===== config.mk =====
export PLATFORM = ihp-sg13g2
export DESIGN_NAME = alu_unit
export DESIGN_NICKNAME = d
export VERILOG_FILES = /design/src/rtl/alu_pkg.sv /design/src/rtl/alu_datapath.sv /design/src/rtl/alu_unit.sv
export SDC_FILE = /design/constraint.sdc
export NUM_CORES = 1
export LEC_CHECK = 0
export ABC_AREA = 1
export BUFFER_PORTS_ARGS = -buffer_cell sg13g2_buf_4
export CAP_MARGIN = 20
export CORE_ASPECT_RATIO = 0.8
export CORE_UTILIZATION = 35
export CTS_CLUSTER_SIZE = 4
export DETAILED_ROUTE_END_ITERATION = 6
export PLACE_DENSITY = 0.49
export SLEW_MARGIN = 20
export SYNTH_ARGS = -nofsm -noshare
export SYNTH_HDL_FRONTEND = slang
export SYNTH_HIERARCHICAL = 1
export SYNTH_SLANG_ARGS = --single-unit
export TNS_END_PERCENT = 20

===== constraint.sdc =====
create_clock -name clk -period 6.1 [get_ports clk]
set_input_delay 1.22 -clock clk [delete_from_list [all_inputs] [get_ports clk]]
set_output_delay 1.22 -clock clk [all_outputs]
set_load 0.02 [all_outputs]

===== src/rtl/alu_pkg.sv =====
// Shared ALU definitions: opcode encodings, opcode type, flag bundle.
// Latency: n/a (types and constants only).
// Backpressure: n/a.
package alu_pkg;

  typedef logic [3:0] alu_op_t;

  localparam alu_op_t OP_AND  = 4'b0000;
  localparam alu_op_t OP_OR   = 4'b0001;
  localparam alu_op_t OP_ADD  = 4'b0010;
  localparam alu_op_t OP_XOR  = 4'b0011;
  localparam alu_op_t OP_SLL  = 4'b0100;
  localparam alu_op_t OP_SRL  = 4'b0101;
  localparam alu_op_t OP_SUB  = 4'b0110;
  localparam alu_op_t OP_SLT  = 4'b0111;
  localparam alu_op_t OP_SRA  = 4'b1000;
  localparam alu_op_t OP_SLTU = 4'b1001;
  localparam alu_op_t OP_NOR  = 4'b1010;

  typedef struct packed {
    logic zero;
    logic negative;
    logic carry;
    logic overflow;
    logic illegal;
  } alu_flags_t;

endpackage


===== src/rtl/alu_datapath.sv =====
// Combinational ALU core: result and flags from a, b, opcode.
// Latency: 0 cycles (pure combinational).
// Backpressure: none; output follows inputs continuously.
// Ports: a_i/b_i operands, opcode_i operation, result_o value, flags_o status.
module alu_datapath
  import alu_pkg::*;
#(
  parameter int WIDTH   = 32,
  parameter int SHAMT_W = 5
) (
  input  logic [WIDTH-1:0] a_i,
  input  logic [WIDTH-1:0] b_i,
  input  alu_op_t          opcode_i,
  output logic [WIDTH-1:0] result_o,
  output alu_flags_t       flags_o
);

  localparam int MSB = WIDTH - 1;

  logic [WIDTH:0]     sum;
  logic [WIDTH:0]     diff;
  logic [SHAMT_W-1:0] shamt;
  logic [WIDTH-1:0]   res;
  logic               carry;
  logic               ovf;
  logic               illegal;

  // Extra top bit holds carry-out for the sum and borrow for the difference.
  assign sum   = {1'b0, a_i} + {1'b0, b_i};
  assign diff  = {1'b0, a_i} - {1'b0, b_i};
  assign shamt = b_i[SHAMT_W-1:0];

  always_comb begin
    res     = '0;
    carry   = 1'b0;
    ovf     = 1'b0;
    illegal = 1'b0;
    // Any opcode that matches no item (unassigned or carrying X/Z) lands in
    // default, so the outputs stay a known zero result with illegal set.
    case (opcode_i)
      OP_AND:  res = a_i & b_i;
      OP_OR:   res = a_i | b_i;
      OP_XOR:  res = a_i ^ b_i;
      OP_NOR:  res = ~(a_i | b_i);
      OP_ADD: begin
        res   = sum[WIDTH-1:0];
        carry = sum[WIDTH];
        ovf   = (a_i[MSB] == b_i[MSB]) && (sum[MSB] != a_i[MSB]);
      end
      OP_SUB: begin
        res   = diff[WIDTH-1:0];
        carry = diff[WIDTH];
        ovf   = (a_i[MSB] != b_i[MSB]) && (diff[MSB] != a_i[MSB]);
      end
      OP_SLL:  res = a_i << shamt;
      OP_SRL:  res = a_i >> shamt;
      OP_SRA:  res = $unsigned($signed(a_i) >>> shamt);
      OP_SLT:  res = {{(WIDTH-1){1'b0}}, ($signed(a_i) < $signed(b_i))};
      OP_SLTU: res = {{(WIDTH-1){1'b0}}, (a_i < b_i)};
      default: illegal = 1'b1;
    endcase
  end

  assign result_o          = res;
  assign flags_o.zero      = (res == '0);
  assign flags_o.negative  = res[MSB];
  assign flags_o.carry     = carry;
  assign flags_o.overflow  = ovf;
  assign flags_o.illegal   = illegal;

endmodule


===== src/rtl/alu_unit.sv =====
// Execute-stage ALU: registers alu_datapath result/flags on enabled edges.
// Latency: 1 cycle from en to valid/result.
// Backpressure: none; en=0 holds result/flags and drops valid next edge.
// Ports: clk, rst_n (async low), en, a, b, opcode in; result, zero, negative,
//        carry, overflow, illegal, valid out (all registered).
module alu_unit
  import alu_pkg::*;
#(
  parameter int WIDTH   = 32,
  parameter int SHAMT_W = 5
) (
  input  logic             clk,
  input  logic             rst_n,
  input  logic             en,
  input  logic [WIDTH-1:0] a,
  input  logic [WIDTH-1:0] b,
  input  logic [3:0]       opcode,
  output logic [WIDTH-1:0] result,
  output logic             zero,
  output logic             negative,
  output logic             carry,
  output logic             overflow,
  output logic             illegal,
  output logic             valid
);

  logic [WIDTH-1:0] result_d, result_q;
  alu_flags_t       flags_d, flags_q;
  logic             valid_q;

  alu_datapath #(
    .WIDTH   (WIDTH),
    .SHAMT_W (SHAMT_W)
  ) u_datapath (
    .a_i      (a),
    .b_i      (b),
    .opcode_i (opcode),
    .result_o (result_d),
    .flags_o  (flags_d)
  );

  always_ff @(posedge clk or negedge rst_n) begin
    if (!rst_n) begin
      result_q <= '0;
      flags_q  <= '0;
      valid_q  <= 1'b0;
    end else begin
      valid_q <= en;
      if (en) begin
        result_q <= result_d;
        flags_q  <= flags_d;
      end
    end
  end

  assign result   = result_q;
  assign zero     = flags_q.zero;
  assign negative = flags_q.negative;
  assign carry    = flags_q.carry;
  assign overflow = flags_q.overflow;
  assign illegal  = flags_q.illegal;
  assign valid    = valid_q;

endmodule


==> results.py, run 1 <==
metrics = {
    "synthesis": {
        "synth_fp_nets": 1865,
        "synth_area_per_cell_um2": 9.477,
        "ys_ff_latch": 38,
        "synth_warnings": 4,
        "synthCells": 1794,
        "syn_area_um2": 17000,
        "ys_types": 33,
        "yosys_most_used_dff": "dfrbpq_1",
        "seq_area_frac_synth_pct": 10.95,
    },
    "status": {
        "outcome": "complete, no violations",
    },
    "final_layout": {
        "final_nets": 1993,
        "final_common_cell": "nand2_1",
        "n_antenna_cell": 0,
        "area_growth_pct": 7.566,
        "instances_no_fill": 1922,
        "layout-drive-gt1-share_pct": 12.38,
        "layout_common_cells": "472 x nand2_1, 208 x nor2_1, 195 x inv_1, 171 x a21oi_1, 133 x nand3_1",
    },
    "routing": {
        "antenna_left": 0,
        "drc": 0,
        "dr.pass1.iters": 5,
        "wirelength_um": 58190,
        "vias_per_cell": 6.402,
        "drt_iter0_markers": 951,
        "routedWlPerCell_um": 30.28,
        "vias": 12310,
    },
    "floorplan": {
        "die_x_um": 281.4,
        "core_um2": 47380,
        "taps": 0,
        "start_util_pct": 35.88,
        "io_pins": 109,
        "row_count": 51,
        "die_area_um2": 65320,
        "die_y_um": 232.1,
    },
    "clocking": {
        "cts.sinks": 38,
        "root_buffer": "buf_8",
        "clock_latency_ps": 180,
        "ctsHoldBuffers": 0,
        "cts_buffers": 9,
        "cts_resized": 0,
        "clkTransAtPathRegs_ps": 30,
        "cts_setup_buffers": 0,
        "ctsHtreeMaxLevel": 3,
        "cts_tree": "built",
        "cts_buffer_depth": 2,
    },
    "timing": {
        "slew_viol_final": 0,
        "skew_ps": 0,
        "rsz0062_at_grt": "false",
        "tightest_slew_ps": 456.5,
        "min_period_over_period_pct": 73.21,
        "slew_headroom_pct": 81.79,
        "timing.setup.tns_ps": 0,
        "min_period_ps": 4466,
        "fmax_mhz": 223.9,
        "hold_violations": 0,
        "drv_fanout": 0,
        "final-setup-viol-count": 0,
    },
    "grt": {
        "grt_pass1_vias": 12300,
        "antenna_found_initial": 0,
        "grt-ovfl-total": 0,
        "grt_usage_pct": 11.49,
        "grt_pass1_wl_um": 86230,
        "grt_max_degree": 9,
    },
    "critical_path": {
        "cp.arrival_ps": 4530,
        "path_class": "primary input to flip-flop",
        "slowest_delay_ps": 210,
        "cp_slowest_cell": "buf_1",
        "worstSetupEndpointType": "flip-flop",
        "crit_path_max_fanout": 8,
        "start_kind": "primary input",
        "worstPathRequired_ps": 6160,
    },
    "power": {
        "leakage_nw": 1846,
        "ir_worst_vdd_uv": 1735,
        "p_per_area_nw_per_um2": 59.74,
    },
    "place": {
        "numPortBuffers": 108,
        "place_inst": 1911,
        "place_congestion": 0.5833,
        "hpwlAfterDp_um": 50330,
    },
    "flow_run": {
        "max-cap-violations": 0,
    },
    "hold_path": {
        "hp-class": "flip-flop to flip-flop",
    },
}
area by class of cell:
type                            instances  area [um2]
Fill cell                            3389       29090
Inverter                              210        1199
Clock inverter                          2       10.89
Sequential cell                        38        1862
Clock buffer                            9       212.3
Multi-Input combinational cell       1448       12660
Timing Repair Buffer                  215        2344
flip-flops by register name, summed over array words and instances, names as in the netlist:
name / cells
carry: 1
illegal: 1
negative: 1
overflow: 1
result: 32
valid: 1
zero: 1
kinds of logic (layout without fill, tap and decap cells):
family	after synthesis	count (layout)	synth area share [%]
AOI/OAI and AO/OA	372	372	21.40
xor gates and xnor gates	18	18	1.537
buffers and inverters	308	436	14.59
DFF	38	38	10.95
muxes	14	14	1.494
and+or+nand+nor	1044	1044	50.03
critical path, delay by kind of cell:
kind / cells / cell delay [ps]
AOI/OAI and AO/OA: 6 / 890
buffers and inverters: 5 / 870
and+or+nand+nor: 18 / 1540
synth_stat cells (all sizes together) (16+ instances only):
library cell,number,share of area (%)
buf,98,7.5
xnor2,17,1.5
dfrbpq,38,11
and2,18,0.96
nand2b,29,1.5
nand3,133,7.1
nand2,556,26
inv,210,7.1
a21oi,171,9.1
o21ai,123,6.6
a221oi,27,2.3
nand4,16,1.0
a22oi,37,2.4
nor2b,35,1.9
nor2,227,10
metal layers:
metal	vias up	wire length (um)	track usage [%]
Metal5	-	370	0.1828
Metal4	25	3125	0.4880
Metal3	436	29490	20.98
Metal2	5762	25200	24.61
Metal1	6082	-	-
path summary, 6_finish.rpt:
kind	slack (ps)	startpoint	depth (start not counted)	endpoint
worst max register to register	5670	carry	2	carry
worst min-delay path	290	result[15]	2	result[15]
worst max-delay path	1630	b[0]	29	zero
min in group asynchronous	1230	rst_n	1	valid
worst min register to register	290	result[15]	2	result[15]
max in group asynchronous	4060	rst_n	4	result[26]
power breakdown:
part | switching [W] | total (W) | internal [W]
registers | 0.0000102 | 0.000386 | 0.000376
clock network | 0.0000803 | 0.000191 | 0.000109
logic | 0.000335 | 0.000515 | 0.000180
stage by stage:
step                      total power, W  worst slack [ps]  util (%)  hold WS, ps  cell area, um2
after floorplan                0.0007242              2727         -        323.4           17000
after global placement         0.0008953              1490     38.13        278.5           18060
after detailed placement       0.0008943              1496     38.13        282.5           18060
after CTS                       0.001088              1695     38.60        291.2           18290
after global routing            0.001158              1351     38.60        305.3           18290
final                           0.001093              1634     38.60        286.9           18290
Power figures use the tool's default switching activity.
==> run 2, diff against run 1 <==
==> constraint.sdc (replaced) <==
create_clock -name clk -period 4.6 [get_ports clk]
set_input_delay 0.92 -clock clk [delete_from_list [all_inputs] [get_ports clk]]
set_output_delay 0.92 -clock clk [all_outputs]
set_load 0.02 [all_outputs]
==> results.py, run 2 (same netlist as run 1, synthesis figures left out) <==
metrics = {
    "power": {
        "ir_worst_vdd_uv": 4900,
        "p_per_area_nw_per_um2": 79.12,
        "finalPower_w": 0.001451,
        "leakage_nw": 1852,
    },
    "place": {
        "dpl-instance-area_um2": 18120,
        "hpwlAfterDp_um": 50430,
        "place_congestion": 0.5897,
        "numPortBuffers": 108,
    },
    "final_layout": {
        "largest_reg_flops": 32,
        "final_common_cell": "nand2_1",
        "n_antenna_cell": 0,
        "final_area_um2": 18340,
        "layout_common_cells": "472 x nand2_1, 208 x nor2_1, 195 x inv_1, 171 x a21oi_1, 133 x nand3_1",
        "area_growth_pct": 7.898,
        "final_nets": 1999,
        "n_fill_cell": 3351,
        "layout-drive-gt1-share_pct": 12.71,
    },
    "critical_path": {
        "ff2ff_path_depth": 2,
        "worstPathRequired_ps": 4660,
        "cp_num_cells": 31,
        "path_class": "primary input to flip-flop",
        "reg2reg_setup_slack_ps": 4190,
        "cp_slowest_cell": "o21ai_1",
        "start_kind": "primary input",
        "cp.arrival_ps": 3970,
        "slowest_delay_ps": 240,
        "crit_end": "zero",
        "r2r-end": "result[18]",
        "startpoint": "b[0]",
        "critPathBufInv": 3,
        "worstSetupEndpointType": "flip-flop",
        "path_common_cell": "nand2_1",
        "r2r-start": "result[18]",
        "path_delay_family": "simple AND/OR/NAND/NOR gates",
        "crit_path_max_fanout": 8,
    },
    "grt": {
        "grt_pass1_vias": 12190,
        "grt-ovfl-total": 0,
        "grt_usage_pct": 11.45,
        "antenna_found_initial": 0,
        "grt_max_degree": 9,
        "grt_pass1_wl_um": 85840,
    },
    "hold_path": {
        "hp-class": "flip-flop to flip-flop",
    },
    "routing": {
        "dr.pass1.iters": 5,
        "wirelength_um": 58380,
        "drc": 0,
        "vias": 12410,
        "routedWlPerCell_um": 30.28,
        "drt_iter0_markers": 888,
        "vias_per_cell": 6.435,
        "antenna_left": 0,
    },
    "clocking": {
        "clock_latency_ps": 180,
        "ctsHoldBuffers": 0,
        "cts_resized": 0,
        "cts_buffer_depth": 2,
        "clkTransAtPathRegs_ps": 30,
        "root_buffer": "buf_8",
        "cts.sinks": 38,
        "cts_setup_buffers": 0,
        "cts_buffers": 9,
        "cts_tree": "built",
        "ctsHtreeMaxLevel": 3,
    },
    "floorplan": {
        "row_count": 51,
        "die_y_um": 232.1,
        "io_pins": 109,
        "core_um2": 47380,
        "start_util_pct": 35.88,
        "die_area_um2": 65320,
        "die_x_um": 281.4,
        "taps": 0,
    },
    "timing": {
        "fmax_mhz": 256.0,
        "timing.setup.tns_ps": 0,
        "hold_ws_ps": 285.5,
        "skew_ps": 0,
        "slew_viol_final": 0,
        "rsz0062_at_grt": "false",
        "final-setup-viol-count": 0,
        "hold_violations": 0,
        "tightest_slew_ps": 532.6,
        "drv_fanout": 0,
        "min_period_ps": 3906,
        "min_period_over_period_pct": 84.91,
        "slew_headroom_pct": 78.76,
    },
    "flow_run": {
        "max-cap-violations": 0,
    },
    "status": {
        "outcome": "complete, no violations",
    },
}
run 2: cell count changes in the layout (fill, tap and decap cells not counted), sizes merged:
cell | previous run | this run
buf | 224 | 230
run 2: how the worst min path moves through the flow:
stage	endpoint	depth (start not counted)	from
after CTS	result[10]	2	result[10]
final	result[10]	2	result[10]
after global placement	result[8]	2	result[8]
after floorplan	result[0]	2	result[0]
after detailed placement	result[10]	2	result[10]
after global routing	result[13]	2	result[13]
run 2: area by class of cell:
cell class | instances | area (um2) | area share, %
clock inverters | 2 | 10.89 | 0.05935
flip-flops and latches | 38 | 1862 | 10.15
inverters | 210 | 1199 | 6.538
repair buffers | 221 | 2400 | 13.09
clock buffers | 9 | 212.3 | 1.157
multi-input cells | 1448 | 12660 | 69.01
run 2: metrics by stage:
| step | cells | setup WS, ps | util, % |
|---|---|---|---|
| after floorplan | 1794 | 1527 | - |
| after global placement | 1917 | 594.0 | 38.25 |
| after detailed placement | 1917 | 585.7 | 38.25 |
| after CTS | 1928 | 785.2 | 38.72 |
| after global routing | 1928 | 348.2 | 38.72 |
| final | 1928 | 694.3 | 38.72 |
run 2: layer usage:
layer | global-route usage, % | up-vias | wire [um]
Metal1 | - | 6094 | -
Metal2 | 24.33 | 5817 | 25220
Metal3 | 21.35 | 474 | 30030
Metal4 | 0.2836 | 22 | 2887
Metal5 | 0.04179 | - | 238
run 2: power breakdown:
part | switching [W] | total (W) | internal (W)
Sequential | 0.0000138 | 0.000512 | 0.000498
Combinational | 0.000445 | 0.000685 | 0.000240
Clock | 0.000107 | 0.000254 | 0.000145
Total | 0.000566 | 0.00145 | 0.000883
run 2: tightest hold or removal path: stages, from the launching register on:
cell,delay (ps)
dfrbpq_1,180
nand2_1,40
nand2_1,40
==> run 3, diff against run 2 <==
--- a/config.mk
+++ b/config.mk
@@ -5,14 +5,14 @@
 export SDC_FILE = /design/constraint.sdc
 export NUM_CORES = 1
 export LEC_CHECK = 0
-export ABC_AREA = 1
+export ABC_AREA = 0
 export BUFFER_PORTS_ARGS = -buffer_cell sg13g2_buf_4
 export CAP_MARGIN = 20
 export CORE_ASPECT_RATIO = 0.8
 export CORE_UTILIZATION = 35
 export CTS_CLUSTER_SIZE = 4
 export DETAILED_ROUTE_END_ITERATION = 6
-export PLACE_DENSITY = 0.49
+export PLACE_DENSITY = 0.48
 export SLEW_MARGIN = 20
 export SYNTH_ARGS = -nofsm -noshare
 export SYNTH_HDL_FRONTEND = slang
==> constraint.sdc (replaced) <==
create_clock -name clk -period 3.6 [get_ports clk]
set_input_delay 0.72 -clock clk [delete_from_list [all_inputs] [get_ports clk]]
set_output_delay 0.72 -clock clk [all_outputs]
set_load 0.02 [all_outputs]
==> results.py, run 3 <==
metrics = {
    "status": {
        "outcome": "complete, but fails checks",
        "violations": "setup timing",
    },
    "floorplan": {
        "start_util_pct": 35.32,
        "io_pins": 109,
        "taps": 0,
        "row_count": 58,
        "die_area_um2": 79580,
        "die_x_um": 311.1,
        "die_y_um": 255.8,
        "core_um2": 60410,
    },
    "timing": {
        "skew_ps": 0,
        "rsz0062_at_grt": "true",
        "drv_fanout": 0,
        "hold_ws_ps": 318.7,
        "tightest_slew_ps": 492.8,
        "fmax_mhz": 266.0,
        "min_period_ps": 3759,
        "slew_headroom_pct": 80.35,
        "min_period_over_period_pct": 104.4,
        "fin_ws_ps": -159.0,
        "final-setup-viol-count": 2,
        "slew_viol_final": 0,
        "hold_violations": 0,
    },
    "flow_run": {
        "max-cap-violations": 0,
    },
    "grt": {
        "grt_pass1_vias": 15680,
        "grt-ovfl-total": 0,
        "grt_pass1_wl_um": 118300,
        "grt_max_degree": 9,
        "antenna_found_initial": 0,
        "grt_usage_pct": 13.07,
    },
    "critical_path": {
        "ff2ff_path_depth": 1,
        "reg2reg_setup_slack_ps": 3170,
        "r2r-end": "result[1]",
        "worstPathRequired_ps": 3700,
        "worstSetupEndpointType": "flip-flop",
        "crit_path_max_fanout": 7,
        "slowest_delay_ps": 230,
        "path_class": "primary input to flip-flop",
        "cp.arrival_ps": 3850,
        "r2r-start": "result[1]",
        "cp_slowest_cell": "nor3_1",
        "start_kind": "primary input",
        "path_common_cell": "buf_1",
    },
    "place": {
        "place_congestion": 0.6118,
        "hpwlAfterDp_um": 70210,
        "numPortBuffers": 108,
    },
    "routing": {
        "routedWlPerCell_um": 34.69,
        "vias": 15670,
        "metal2_length_um": 34210,
        "dr_wl_metal4_um": 4118,
        "wirelength_um": 81310,
        "drc": 0,
        "dr.pass1.iters": 5,
        "drt_iter0_markers": 1276,
        "dr_wl_metal3_um": 42750,
        "antenna_left": 0,
        "vias_per_cell": 6.685,
    },
    "final_layout": {
        "area_growth_pct": 26.62,
        "n_antenna_cell": 0,
        "final_common_cell": "buf_1",
        "final_nets": 2415,
        "largest_reg_flops": 32,
        "layout-drive-gt1-share_pct": 13.23,
        "layout_common_cells": "546 x buf_1, 180 x mux2_1, 159 x nor2_1, 151 x o21ai_1, 141 x nand2_1",
    },
    "clocking": {
        "clock_latency_ps": 210,
        "root_buffer": "buf_8",
        "cts_buffers": 9,
        "clkTransAtPathRegs_ps": 20,
        "cts_tree": "built",
        "cts_buffer_depth": 2,
        "ctsHtreeMaxLevel": 3,
        "cts.sinks": 38,
    },
    "power": {
        "p_per_area_nw_per_um2": 98.09,
        "ir_worst_vdd_uv": 4075,
        "leakage_nw": 2216,
        "finalPower_w": 0.002650,
    },
    "synthesis": {
        "synth_area_leaders": "mux2_1 16%, dfrbpq_1 8.7%, mux4_1 6.6%",
        "ys_ff_latch": 38,
        "syn_area_um2": 21340,
        "yosys-top-cells-count": "183 x mux2_1, 159 x nor2_1, 151 x o21ai_1",
        "synthCells": 1777,
        "ys_types": 42,
        "synth_area_per_cell_um2": 12.01,
        "synthMostInstantiatedCell": "mux2_1",
        "seq_area_frac_synth_pct": 8.726,
        "synth_warnings": 4,
        "yosys_most_used_dff": "dfrbpq_1",
        "synth_fp_nets": 1848,
        "synth.largest_area_cell": "mux2_1",
        "synth.top_cell.area_share_pct": 15.56,
    },
    "hold_path": {
        "min_from": "result[22]",
        "hp-class": "flip-flop to flip-flop",
        "whs_path_depth": 1,
        "hold_end": "result[22]",
    },
}
run 3: cell types whose count changed after synthesis, moves of 37 or more:
cell	change
nand2_1	-329
mux2_1	+169
inv_1	-127
nand3_1	-87
nand2_2	-83
a21oi_1	-74
buf_1	+71
buf_2	+65
nor2_1	-49
a22oi_1	+47
mux4_1	+37
run 3: layer usage:
layer	up-vias	track usage [%]	share of wire, %
Metal5	-	0.04709	0.27
Metal4	20	0.2058	5.1
Metal3	626	24.63	53
Metal2	7506	27.54	42
Metal1	7518	-	-
run 3: through the flow:
| step | util (%) | cell area, um2 | setup WS (ps) | std cells | setup TNS, ps |
|---|---|---|---|---|---|
| finish | 44.73 | 27020 | -159.0 | 2344 | -240.8 |
| global route | 44.73 | 27020 | -262.3 | 2344 | -479.7 |
| CTS | 44.40 | 26820 | 13.37 | 2340 | 0 |
| detailed placement | 43.39 | 26210 | -443.2 | 2303 | -466.8 |
| global placement | 43.39 | 26210 | -481.8 | 2303 | -481.8 |
| floorplan | - | 21340 | 552.8 | 1777 | 0 |
run 3: worst max path at each step:
stage	cells past startpoint	startpoint	to	slack, ps
3_3_place_gp	21	b[0]	zero	-480
4_1_cts	22	b[0]	zero	10
2_1_floorplan	17	b[0]	zero	550
6_report	36	opcode[3]	result[4]	-160
3_5_place_dp	21	b[0]	zero	-440
5_1_grt	36	opcode[3]	result[4]	-260
run 3: kinds of logic after synthesis:
family                    Yosys count  synth area share (%)
and+or+nand+nor                   694                 29.10
AOI/OAI and AO/OA                 439                 21.70
buffers and inverters             324                 13.91
muxes                             227                 22.83
xor gates and xnor gates           55                 3.742
DFF                                38                 8.726
run 3: final cells by class:
class / instances / area [um2]
Clock buffer: 9 / 386.5
Clock inverter: 2 / 10.89
Fill cell: 3957 / 33390
Inverter: 68 / 381.0
Multi-Input combinational cell: 1415 / 16570
Sequential cell: 38 / 1862
Timing Repair Buffer: 812 / 7811
run 3: repair_timing:
item / in CTS / in global routing
gates cloned: 0 / 0
setup endpoints to repair: 1 / 3
gates resized for setup: 3 / 24
hold buffers: 0 / 0
hold endpoints to repair: 0 / 0
setup buffers: 26 / 4
pin swaps: 4 / 7
run 3: worst max-delay path: cells and delay by family:
kind	cells	cell delay, ps
AOI/OAI and AO/OA	3	510
and+or+nand+nor	3	400
muxes	1	80
buffers and inverters	29	2150
run 3: power breakdown:
group,internal (W),switching (W)
sequential,0.000650,0.0000227
clock,0.000342,0.000152
combinational,0.000689,0.000792
